`src/rtl/rw_stream_bridge.sv`:
```
// rtl/rw_stream_bridge.sv - host byte-stream bridge with input/output FIFOs for single-byte ReWire devices
module rw_stream_bridge #(
  parameter int          DEPTH     = 8,
  parameter logic [7:0]  IDLE_BYTE = 8'h00
) (
  input  logic        clk,
  input  logic        rst,
  input  logic        flush,
  input  logic        s_valid,
  output logic        s_ready,
  input  logic [7:0]  s_data,
  output logic [7:0]  dev_in,
  input  logic [7:0]  dev_out,
  output logic        dev_rst,
  output logic        m_valid,
  input  logic        m_ready,
  output logic [7:0]  m_data,
  output logic [15:0] step_count
);

  localparam int AW = $clog2(DEPTH);

  typedef enum logic [1:0] {
    ST_RESET  = 2'd0,
    ST_DEVRST = 2'd1,
    ST_RUN    = 2'd2
  } state_t;

  state_t state, state_next;
  logic   devrst_cnt, devrst_cnt_next;

  // Pointers carry one extra wrap bit so full and empty are distinguishable.
  logic [AW:0] in_wr, in_rd, out_wr, out_rd;
  logic [7:0]  in_mem  [DEPTH];
  logic [7:0]  out_mem [DEPTH];
  logic [15:0] step_cnt;

  logic in_empty, in_full, out_empty, out_full;
  logic run, flush_now, push_in, pop_out, step;

  assign in_empty  = (in_wr == in_rd);
  assign in_full   = (in_wr[AW-1:0] == in_rd[AW-1:0]) && (in_wr[AW] != in_rd[AW]);
  assign out_empty = (out_wr == out_rd);
  assign out_full  = (out_wr[AW-1:0] == out_rd[AW-1:0]) && (out_wr[AW] != out_rd[AW]);

  // Controller next-state and handshake/step decode.
  always_comb begin
    state_next      = state;
    devrst_cnt_next = devrst_cnt;
    run             = 1'b0;
    flush_now       = 1'b0;
    case (state)
      ST_RESET: begin
        state_next      = ST_DEVRST;
        devrst_cnt_next = 1'b0;
      end
      ST_DEVRST: begin
        if (devrst_cnt) begin
          state_next = ST_RUN;
        end else begin
          devrst_cnt_next = 1'b1;
        end
      end
      ST_RUN: begin
        run = 1'b1;
        if (flush) begin
          flush_now       = 1'b1;
          state_next      = ST_DEVRST;
          devrst_cnt_next = 1'b0;
        end
      end
      default: begin
        state_next = ST_RESET;
      end
    endcase
  end

  // A flush cycle discards any handshake and suppresses the step.
  assign s_ready = run && !in_full;
  assign m_valid = run && !out_empty;
  assign push_in = s_valid && s_ready && !flush_now;
  assign pop_out = m_valid && m_ready && !flush_now;
  assign step    = run && !flush_now && !in_empty && (!out_full || pop_out);

  assign dev_rst    = (state != ST_RUN);
  assign dev_in     = step ? in_mem[in_rd[AW-1:0]] : IDLE_BYTE;
  assign m_data     = out_empty ? 8'h00 : out_mem[out_rd[AW-1:0]];
  assign step_count = step_cnt;

  // Controller state register; rst wins over everything.
  always_ff @(posedge clk) begin
    if (rst) begin
      state      <= ST_RESET;
      devrst_cnt <= 1'b0;
    end else begin
      state      <= state_next;
      devrst_cnt <= devrst_cnt_next;
    end
  end

  // FIFO pointers; flush and rst both empty the FIFOs.
  always_ff @(posedge clk) begin
    if (rst || flush_now) begin
      in_wr  <= '0;
      in_rd  <= '0;
      out_wr <= '0;
      out_rd <= '0;
    end else begin
      if (push_in) in_wr  <= in_wr + (AW+1)'(1);
      if (step)    in_rd  <= in_rd + (AW+1)'(1);
      if (step)    out_wr <= out_wr + (AW+1)'(1);
      if (pop_out) out_rd <= out_rd + (AW+1)'(1);
    end
  end

  // FIFO storage; contents are only meaningful between the pointers.
  always_ff @(posedge clk) begin
    if (push_in) in_mem[in_wr[AW-1:0]]   <= s_data;
    if (step)    out_mem[out_wr[AW-1:0]] <= dev_out;
  end

  // Completed-step counter; survives flush, cleared only by rst.
  always_ff @(posedge clk) begin
    if (rst) begin
      step_cnt <= 16'h0000;
    end else if (step) begin
      step_cnt <= step_cnt + 16'h0001;
    end
  end

endmodule
```
`config.mk`:
```
export PLATFORM = asap7
export DESIGN_NAME = rw_stream_bridge
export DESIGN_NICKNAME = d
export VERILOG_FILES = /design/src/rtl/rw_stream_bridge.sv
export SDC_FILE = /design/constraint.sdc
export NUM_CORES = 1
export LEC_CHECK = 0
export BUFFER_PORTS_ARGS = -buffer_cell BUFx3_ASAP7_75t_R
export CORE_ASPECT_RATIO = 1.4
export CORE_MARGIN = 1.5
export CORE_UTILIZATION = 35
export CORNER = TC
export CTS_BUF_LIST = BUFx16f_ASAP7_75t_R
export DETAILED_ROUTE_END_ITERATION = 6
export PLACE_DENSITY = 0.55
export SLEW_MARGIN = 20
export SYNTH_ARGS = -nofsm -noshare
export SYNTH_HDL_FRONTEND = slang
export SYNTH_SLANG_ARGS = --single-unit
```
`constraint.sdc`:
```
# times in ps, capacitances in fF
create_clock -name clk -period 400 [get_ports clk]
set_input_delay 40 -clock clk [delete_from_list [all_inputs] [get_ports clk]]
set_output_delay 40 -clock clk [all_outputs]
set_load 10 [all_outputs]
```
==> run summary, run 1 <==
post-synth cell types = 30
total gr overflow = 0
CP Cell Sequence = XOR2x2 > OR5x1 > AND3x2 > AND3x1 > BUFx3
Max VDD drop = 0.00432 V
Critical Path AT = 334 ps
vias post-DR = 7547
first-pass GRT wire length = 3540 um
WL/cell = 2.01 um
Num CTS Buffers = 17
pre-CTS setup slack = 70.2 ps
leakage dissipation = 135 nW
Starting DRT DRC Count = 136
WL M3 = 1110 um
most common cell after layout, fill and taps aside = DFFHQNx1
Final Net Count = 971
Die H = 24.8 um
most frequent cells in the layout = DFFHQNx1 (166), NAND2x1 (125), INVx1 (99)
fillers = 1646
Clock Latency Late Sink = 63 ps
critical path's largest stage delay = 78 ps
die area = 462 um2
Rel. slew slack = 0.556
worst setup margin = 26.0 ps
Synth Cell Area = 119 um2
Peak Freq = 2.67 GHz
min-delay worst type = primary input to register
synth-to-layout area growth = 10.5%
crit path kind = register to output pin
Final Hold Fails = 0
RSZ-0062 raised after global routing = no
CTS clk-pin slew, worst paths = 13 ps
post-synthesis area per instance = 0.130 um2
Syn Nets = 942
Clock Path Buffers = 2
CTS root buf = BUFx16f
Yosys top cell by area = DFFHQNx1
Top Ports = 56
flops & latches, synth = 169
Finish-stage setup viols = 0
outcome = complete, no violations
Via density = 6.72
WHS = 6.24 ps
final wirelength = 2260 um
CP max stage cell = DFFHQNx1
M2 WL = 972 um
Synthesis Warnings = 1
dominant cells by area after synthesis = DFFHQNx1 (41%), NAND2x1 (9.2%), OA211x2 (6.6%)
IO Port Bufs = 55
Synth Instances = 921
Total Neg Setup Slack = 0 ps
Yosys top cell area share = 0.413
Req. time, crit path = 360 ps
number of max-cap violations = 0
crit path time final = 374 ps
pin count of the biggest net entering global routing = 65
detailed placer's ending HPWL = 1510 um
gpl congestion = 0.528
Global Route Usage Sum = 0.0605
crit path max fanout = 9
Overall Power = 1.16 mW
core box area = 336 um2
slew at the pin closest to its max-slew limit = 142 ps
TritonRoute pass-1 iters = 4
Detail Route M4 WL = 125 um
Sink Count = 169
Final Cycle Share = 0.935
H-tree levels = 4
Initial Util = 0.355
Core Rows = 80
CP Capture Type = output pin
CTS tree = built
clk_skew = 7.77 ps
die width = 18.6 um
Final ANT Viol Nets = 0
PwrDens = 8760 mW/mm2
CP startpoint kind = register
n_diodes = 0
Residual DRC = 0
sequential area share after synthesis = 0.413
share of layout cells above drive strength 1 = 0.314
vias in the first global route = 6897
max-slew violation count = 0
==> state kept, by name (all words and copies together) (netlist names), named ones only <==
| signal | flops |
|---|---|
| out_rd | 4 |
| out_mem | 64 |
| devrst_cnt | 1 |
| in_mem | 64 |
| in_wr | 4 |
| state | 2 |
| out_wr | 4 |
| step_count | 16 |
| in_rd | 4 |
==> critical path: cells and delay by family, from the launching register on <==
kind / cells / cell delay (ps)
buffers and inverters: 1 / 33
and+or+nand+nor: 3 / 109
xor gates and xnor gates: 1 / 47
DFF: 1 / 78
==> stage by stage <==
stage	instance area [um2]	util	cells
2_1_floorplan	119	-	921
3_3_place_gp	124	0.370	1090
3_5_place_dp	124	0.370	1090
4_1_cts	132	0.392	1123
5_1_grt	132	0.392	1123
6_report	132	0.392	1123
==> cells in the mapped netlist (all sizes together) <==
cell type and number:
AND2 19, AND3 30, AND4 5, AND5 9
AO21 77, AO221 1, AOI21 8, BUF 65
DFFHQN 169, INV 97, NAND2 125, NOR2 78
OA21 59, OA211 68, OAI21 13, OR2 4
OR3 46, OR4 11, OR5 9, XNOR2 18
XOR2 10
==> cells by family (layout without fill, tap and decap cells) <==
group | Yosys count | count (layout) | synth area share
and+or+nand+nor | 336 | 336 | 0.263
DFF | 169 | 169 | 0.413
buffers and inverters | 162 | 204 | 0.0884
AOI/OAI and AO/OA | 226 | 226 | 0.197
xor gates and xnor gates | 28 | 28 | 0.0385
==> path summary, 6_finish.rpt <==
kind	startpoint	to	slack [ps]	depth (start not counted)
setup reg to reg	out_wr[2]$_SDFFE_PP0P_	out_mem[6][3]$_DFFE_PP_	71	5
hold reg to reg	step_count[12]$_SDFFE_PP0P_	step_count[12]$_SDFFE_PP0P_	57	1
setup / recovery	out_wr[2]$_SDFFE_PP0P_	dev_in[3]	26	5
hold / removal	dev_out[2]	out_mem[3][2]$_DFFE_PP_	6	2
==> report_power, final <==
| group | total [mW] | internal, mW | switching, mW |
|---|---|---|---|
| clock network | 0.565 | 0.339 | 0.226 |
| logic | 0.0587 | 0.0352 | 0.0234 |
| registers | 0.532 | 0.522 | 0.00965 |
| total | 1.16 | 0.896 | 0.259 |
==> per-layer routing <==
layer | part of all wire | vias to the layer above | track usage
M7 | 0 | - | 0
M6 | 0 | 0 | 0
M2 | 0.43 | 4150 | 0.138
M4 | 0.055 | 39 | 0.0188
M1 | - | 3118 | -
M5 | 0.025 | 0 | 0.0185
M3 | 0.49 | 240 | 0.120
==> repair_timing <==
action                                  4_1_cts  5_1_grt
endpoints found under the setup margin        0        6
setup buffers                                 0        0
hold endpoints to repair                      3        0
resized for setup                             0        2
hold buffers                                  1        0
==> layout make-up <==
| class | instances | area, um2 | share of cell area |
|---|---|---|---|
| tap | 160 | 4.67 | 0.0354 |
| timing repair buffer | 75 | 6.72 | 0.0510 |
| clock buffer | 19 | 6.09 | 0.0462 |
| clock inverter | 13 | 1.30 | 0.00984 |
| sequential | 169 | 49.3 | 0.374 |
| inverter | 97 | 4.24 | 0.0322 |
| multi-input combinational | 590 | 59.5 | 0.451 |
Power figures use the tool's default switching activity.
==> run 2: changes to the inputs <==
- CORE_ASPECT_RATIO: 1.4 -> 2
- PLACE_DENSITY: 0.55 -> 0.51
==> run 2 against run 1 <==
Effect of this change: maximum frequency fell by 1.9%; design area up 0.94%; setup slack got worse by 7.3 ps; register-to-register slack worse by 16 ps; core utilization is 0.20 points higher; sequential cell count is the same; critical path depth unchanged; final cell count is 3.7% higher.
==> run summary, run 2 (synthesized netlist as in run 1, its figures left out) <==
detailed placer's ending HPWL = 1860 um (was 1510 um)
critical path's largest stage delay = 78 ps (about the same)
worst reg2reg path depth = 6 (was 5)
min-delay worst type = primary input to register (unchanged)
total gr overflow = 0 (unchanged)
Die H = 29.1 um (was 24.8 um)
Starting DRT DRC Count = 129 (was 136)
Via density = 6.52 (was 6.72)
Total Neg Setup Slack = 0 ps (unchanged)
final wirelength = 2550 um (was 2260 um)
pin count of the biggest net entering global routing = 27 (was 65)
Critical Path AT = 341 ps (was 334 ps)
pre-CTS setup slack = 61.2 ps (was 70.2 ps)
IO Port Bufs = 55 (unchanged)
Peak Freq = 2.62 GHz (was 2.67 GHz)
die area = 467 um2 (was 462 um2)
Hold Path Depth = 2 (unchanged)
CP startpoint kind = register (unchanged)
Num CTS Buffers = 17 (unchanged)
Final Net Count = 981 (was 971)
crit path kind = register to output pin (unchanged)
Global Route Usage Sum = 0.0675 (was 0.0605)
Clock Latency Late Sink = 64 ps (was 63 ps)
number of max-cap violations = 0 (unchanged)
Most Frequent Cell on Critical Path = AND3x1
slew at the pin closest to its max-slew limit = 151 ps (was 142 ps)
Final ANT Viol Nets = 0 (unchanged)
Finish-stage setup viols = 0 (unchanged)
CTS root buf = BUFx16f (unchanged)
most frequent cells in the layout = DFFHQNx1 (167), NAND2x1 (125), INVx1 (101) (was DFFHQNx1 (166), NAND2x1 (125), INVx1 (99))
CP Cell Sequence = XOR2x2 > OR5x1 > AND3x1 > AND3x1 > BUFx3 (was XOR2x2 > OR5x1 > AND3x2 > AND3x1 > BUFx3)
Residual DRC = 0 (unchanged)
WL M3 = 1510 um (was 1110 um)
worst setup margin = 18.7 ps (was 26.0 ps)
Clock Path Buffers = 2 (unchanged)
Initial Util = 0.354 (was 0.355)
synth-to-layout area growth = 11.5% (was 10.5%)
core box area = 337 um2 (was 336 um2)
M2 WL = 890 um (was 972 um)
max-slew violation count = 0 (unchanged)
vias post-DR = 7587 (was 7547)
crit path time final = 381 ps (was 374 ps)
CTS tree = built (unchanged)
crit path max fanout = 9 (unchanged)
clk_skew = 9.07 ps (was 7.77 ps)
Sink Count = 169 (unchanged)
H-tree levels = 4 (unchanged)
PwrDens = 8390 mW/mm2 (was 8760 mW/mm2)
Core Rows = 96 (was 80)
CTS resizes = 0 (unchanged)
Max VDD drop = 0.00346 V (was 0.00432 V)
die width = 16.1 um (was 18.6 um)
CTS clk-pin slew, worst paths = 13 ps (about the same)
Crit. path cell count = 5 (unchanged)
outcome = complete, no violations (unchanged)
Detail Route M4 WL = 98 um (was 125 um)
CP max stage cell = DFFHQNx1 (unchanged)
CP Capture Type = output pin (unchanged)
TritonRoute pass-1 iters = 4 (unchanged)
first-pass GRT wire length = 3960 um (was 3540 um)
most common cell after layout, fill and taps aside = DFFHQNx1 (unchanged)
Rel. slew slack = 0.527 (was 0.556)
gpl congestion = 0.541 (was 0.528)
leakage dissipation = 137 nW (was 135 nW)
Req. time, crit path = 360 ps (about the same)
Top Ports = 56 (unchanged)
n_diodes = 0 (unchanged)
final core utilization = 0.394 (was 0.392)
fillers = 1677 (was 1646)
RSZ-0062 raised after global routing = no (unchanged)
WL/cell = 2.19 um (was 2.01 um)
Worst path top cell family by delay = simple AND/OR/NAND/NOR gates (unchanged)
vias in the first global route = 7249 (was 6897)
Bufs and invs on worst path = 1 (unchanged)
Final Cycle Share = 0.953 (was 0.935)
Final Hold Fails = 0 (unchanged)
share of layout cells above drive strength 1 = 0.316 (was 0.314)
[run 2: cell types whose count changed in the layout (fill, tap and decap cells not counted), sizes merged]
cell | previous run | this run
BUF | 94 | 103
INV | 109 | 110
CKINVDC | 1 | 0
[run 2: metrics by stage]
| step | cells | power (mW) | hold slack (ps) | instance area [um2] |
|---|---|---|---|---|
| after floorplan | 921 | 0.590 | 48.2 | 119 |
| after global placement | 1124 | 0.606 | 57.9 | 126 |
| after detailed placement | 1124 | 0.606 | 57.8 | 126 |
| after CTS | 1156 | 1.13 | 4.37 | 132 |
| after global routing | 1164 | 1.15 | 4.69 | 133 |
| final | 1164 | 1.12 | 6.55 | 133 |
[run 2: power breakdown]
part	switching (mW)	internal, mW
registers	0.00976	0.523
clock network	0.209	0.315
logic	0.0253	0.0353
total	0.244	0.873
[run 2: final cells by class]
cell class                      count  area [um2]  share of cell area
Clock inverter                     13       0.787             0.00592
Sequential cell                   169        49.3               0.371
Clock buffer                       18        5.77              0.0434
Timing Repair Buffer               85        7.89              0.0593
Multi-Input combinational cell    590        59.5               0.447
Tap cell                          192        5.60              0.0421
Inverter                           97        4.24              0.0319
[run 2: what timing repair did]
action                                  CTS  global route
hold buffers                              1             0
setup buffers                             0             8
hold endpoints to repair                  3             0
endpoints found under the setup margin    0             1
[run 2: path summary, 6_finish.rpt]
kind                               startpoint                           to  slack, ps
setup / recovery       out_wr[2]$_SDFFE_PP0P_                    dev_in[4]         19
setup reg to reg       out_wr[2]$_SDFFE_PP0P_      out_mem[7][5]$_DFFE_PP_         55
hold reg to reg   step_count[12]$_SDFFE_PP0P_  step_count[12]$_SDFFE_PP0P_         57
hold / removal                     dev_out[0]      out_mem[3][0]$_DFFE_PP_          7
[run 2: routing by layer]
metal | global-route usage | vias up | share of wire
M7 | 0 | - | 0
M6 | 0 | 0 | 0
M5 | 0.0188 | 0 | 0.019
M4 | 0.0182 | 34 | 0.038
M3 | 0.163 | 182 | 0.59
M2 | 0.122 | 4236 | 0.35
M1 | - | 3135 | -
==> run 3: changes to the inputs <==
- ABC_AREA: unset -> 1
==> run 3 against run 2 <==
Effect of this change: synthesized area increased by 19%; non-clock buffer count decreased by 5; clock skew decreased by 1.6 ps; maximum frequency increased by 0.98%; clock power increased by 5.3%; setup slack improved by 3.7 ps; critical path type unchanged; largest cell class unchanged.
==> run summary, run 3 <==
detailed placer's ending HPWL = 2030 um (was 1860 um)
Primary FF master, synth = DFFHQNx1 (unchanged)
CP Capture Type = output pin (unchanged)
max-slew violation count = 0 (unchanged)
Final Cycle Share = 0.944 (was 0.953)
Top Ports = 56 (unchanged)
number of max-cap violations = 0 (unchanged)
sequential area share after synthesis = 0.348 (was 0.413)
CP startpoint kind = register (unchanged)
Initial Util = 0.355 (was 0.354)
Max VDD drop = 0.00419 V (was 0.00346 V)
reg2reg end = out_mem[3][2]$_DFFE_PP_ (was out_mem[7][5]$_DFFE_PP_)
clk_skew = 7.43 ps (was 9.07 ps)
pin count of the biggest net entering global routing = 67 (was 27)
slew at the pin closest to its max-slew limit = 186 ps (was 151 ps)
reg2reg setup slack = 61 ps (was 55 ps)
WHS Endpoint = in_mem[0][2]$_DFFE_PP_ (was out_mem[3][0]$_DFFE_PP_)
Post-synth top cells = AO21x1 (291), DFFHQNx1 (169), NAND2x1 (135) (was DFFHQNx1 (169), NAND2x1 (125), INVx1 (97))
Critical Path AT = 338 ps (was 341 ps)
Die H = 31.5 um (was 29.1 um)
vias in the first global route = 8215 (was 7249)
outcome = complete, no violations (unchanged)
Synthesis Warnings = 1 (unchanged)
post-synth cell types = 28 (was 30)
Post-synth ARST share = 0 (unchanged)
Req. time, crit path = 360 ps (about the same)
Total Neg Setup Slack = 0 ps (unchanged)
worst reg2reg path depth = 7 (was 6)
Peak Freq = 2.65 GHz (was 2.62 GHz)
CTS tree = built (unchanged)
Via density = 6.73 (was 6.52)
crit path time final = 378 ps (was 381 ps)
synth-to-layout area growth = 7.50% (was 11.5%)
gpl congestion = 0.538 (was 0.541)
CTS root buf = BUFx16f (unchanged)
Hold Crit Start = s_data[2] (was dev_out[0])
Global Route Usage Sum = 0.0642 (was 0.0675)
most frequent cell after synthesis = AO21x1 (was DFFHQNx1)
Synth Instances = 1058 (was 921)
Final Net Count = 1081 (was 981)
Finish-stage setup viols = 0 (unchanged)
Num CTS Buffers = 17 (unchanged)
share of layout cells above drive strength 1 = 0.181 (was 0.316)
critical path's largest stage delay = 77 ps (was 78 ps)
n_diodes = 0 (unchanged)
CTS clk-pin slew, worst paths = 17 ps (was 13 ps)
Yosys top cell by area = DFFHQNx1 (unchanged)
crit path max fanout = 11 (was 9)
total gr overflow = 0 (unchanged)
most common cell after layout, fill and taps aside = AO21x1 (was DFFHQNx1)
core box area = 399 um2 (was 337 um2)
Synth Cell Area = 142 um2 (was 119 um2)
Starting DRT DRC Count = 144 (was 129)
Residual DRC = 0 (unchanged)
vias post-DR = 8620 (was 7587)
H-tree levels = 4 (unchanged)
RR Startpoint = out_rd[0]$_SDFFE_PP0P_ (was out_wr[2]$_SDFFE_PP0P_)
Clock Latency Late Sink = 63 ps (was 64 ps)
leakage dissipation = 148 nW (was 137 nW)
most frequent cells in the layout = AO21x1 (291), DFFHQNx1 (166), NAND2x1 (135) (was DFFHQNx1 (167), NAND2x1 (125), INVx1 (101))
PwrDens = 7390 mW/mm2 (was 8390 mW/mm2)
worst setup margin = 22.4 ps (was 18.7 ps)
RSZ-0062 raised after global routing = no (unchanged)
post-synthesis area per instance = 0.134 um2 (was 0.130 um2)
Post-Place Cell Area = 145 um2 (was 126 um2)
WL/cell = 2.22 um (was 2.19 um)
min-delay worst type = primary input to register (unchanged)
CP Cell Sequence = XNOR2x1 > NAND3x1 > OAI21x1 > NOR2x2 > INVx3 > AOI21x1 > BUFx3 (was XOR2x2 > OR5x1 > AND3x1 > AND3x1 > BUFx3)
Yosys top cell area share = 0.348 (was 0.413)
Syn Nets = 1079 (was 942)
final wirelength = 2850 um (was 2550 um)
TritonRoute pass-1 iters = 3 (was 4)
Clock Path Buffers = 2 (unchanged)
Core Rows = 104 (was 96)
dominant cells by area after synthesis = DFFHQNx1 (35%), AO21x1 (18%), NAND3x1 (15%) (was DFFHQNx1 (41%), NAND2x1 (9.2%), OA211x2 (6.6%))
Final ANT Viol Nets = 0 (unchanged)
Overall Power = 1.13 mW (was 1.12 mW)
first-pass GRT wire length = 4430 um (was 3960 um)
pre-CTS setup slack = 68.4 ps (was 61.2 ps)
Final Hold Fails = 0 (unchanged)
design area = 152 um2 (was 133 um2)
crit path kind = register to output pin (unchanged)
die area = 542 um2 (was 467 um2)
die width = 17.2 um (was 16.1 um)
Hold Path Depth = 3 (was 2)
Rel. slew slack = 0.419 (was 0.527)
Sink Count = 169 (unchanged)
IO Port Bufs = 55 (unchanged)
WHS = 15.5 ps (was 6.55 ps)
flops & latches, synth = 169 (unchanged)
CP max stage cell = DFFHQNx2 (was DFFHQNx1)
-- run 3: cell count changes in the layout (fill, tap and decap cells not counted), moves of 38 or more --
| cell | before | now |
|---|---|---|
| AO21x1 | 65 | 291 |
| NAND3x1 | 0 | 130 |
| OA211x2 | 68 | 1 |
| INVx1 | 101 | 41 |
| OA21x2 | 59 | 9 |
| OR3x1 | 45 | 0 |
| AOI21x1 | 8 | 48 |
| NOR2x1 | 78 | 40 |
-- run 3: timing repair --
action | CTS | global route
hold endpoints to repair | 4 | 0
gates resized for setup | 3 | 2
setup endpoints to repair | 3 | 8
hold buffers | 1 | 0
setup buffers | 0 | 0
cloned | 0 | 0
-- run 3: worst max-delay path, delay by kind of cell (launching register included) --
family          cells  cell delay (ps)
compound gates      2               44
xor+xnor            1               33
buf+inv             2               62
flops               1               77
simple gates        2               51
-- run 3: power breakdown --
group	internal [mW]	switching [mW]	leakage (nW)	total [mW]
combinational	0.0253	0.0305	101	0.0559
sequential	0.515	0.00408	36.3	0.519
clock	0.312	0.240	10.4	0.552
total	0.852	0.275	148	1.13
-- run 3: stage by stage --
| stage | utilization | instances |
|---|---|---|
| global placement | 0.363 | 1248 |
| global route | 0.382 | 1281 |
| finish | 0.382 | 1281 |
| detailed placement | 0.363 | 1248 |
| floorplan | - | 1058 |
| CTS | 0.382 | 1281 |
-- run 3: area by class of cell --
type | instances | area, um2
sequential | 169 | 49.3
clock inverter | 15 | 2.07
fill | 1919 | 246
multi-input combinational | 747 | 80.1
inverter | 45 | 2.04
timing repair buffer | 80 | 7.33
tap | 208 | 6.07
clock buffer | 17 | 5.45
-- run 3: kinds of logic (layout without fill, tap and decap cells) --
logic type / count (synthesis) / count (layout) / synth area share
and+or+nand+nor: 359 / 359 / 0.300
DFF: 169 / 169 / 0.348
xor gates and xnor gates: 21 / 21 / 0.0242
buffers and inverters: 142 / 157 / 0.0873
AOI/OAI and AO/OA: 367 / 367 / 0.240
-- run 3: worst max path at each step --
stage | slack (ps) | depth (start not counted) | end | startpoint
4_1_cts | 3 | 6 | m_data[3] | out_rd[0]$_SDFFE_PP0P_
3_3_place_gp | 70 | 7 | dev_in[1] | in_wr[0]$_SDFFE_PP0P_
2_1_floorplan | 79 | 8 | dev_in[0] | in_wr[0]$_SDFFE_PP0P_
3_5_place_dp | 68 | 7 | dev_in[1] | in_wr[0]$_SDFFE_PP0P_
6_report | 22 | 7 | dev_in[3] | in_wr[1]$_SDFFE_PP0P_
5_1_grt | 4 | 7 | dev_in[3] | in_wr[1]$_SDFFE_PP0P_
-- run 3: routing by layer --
layer / GRT usage / share of wire / wire, um
M2: 0.125 / 0.37 / 1070
M6: 0 / 0 / 0
M3: 0.150 / 0.57 / 1610
M4: 0.0134 / 0.039 / 110
M5: 0.0182 / 0.020 / 58
M7: 0 / 0 / 0
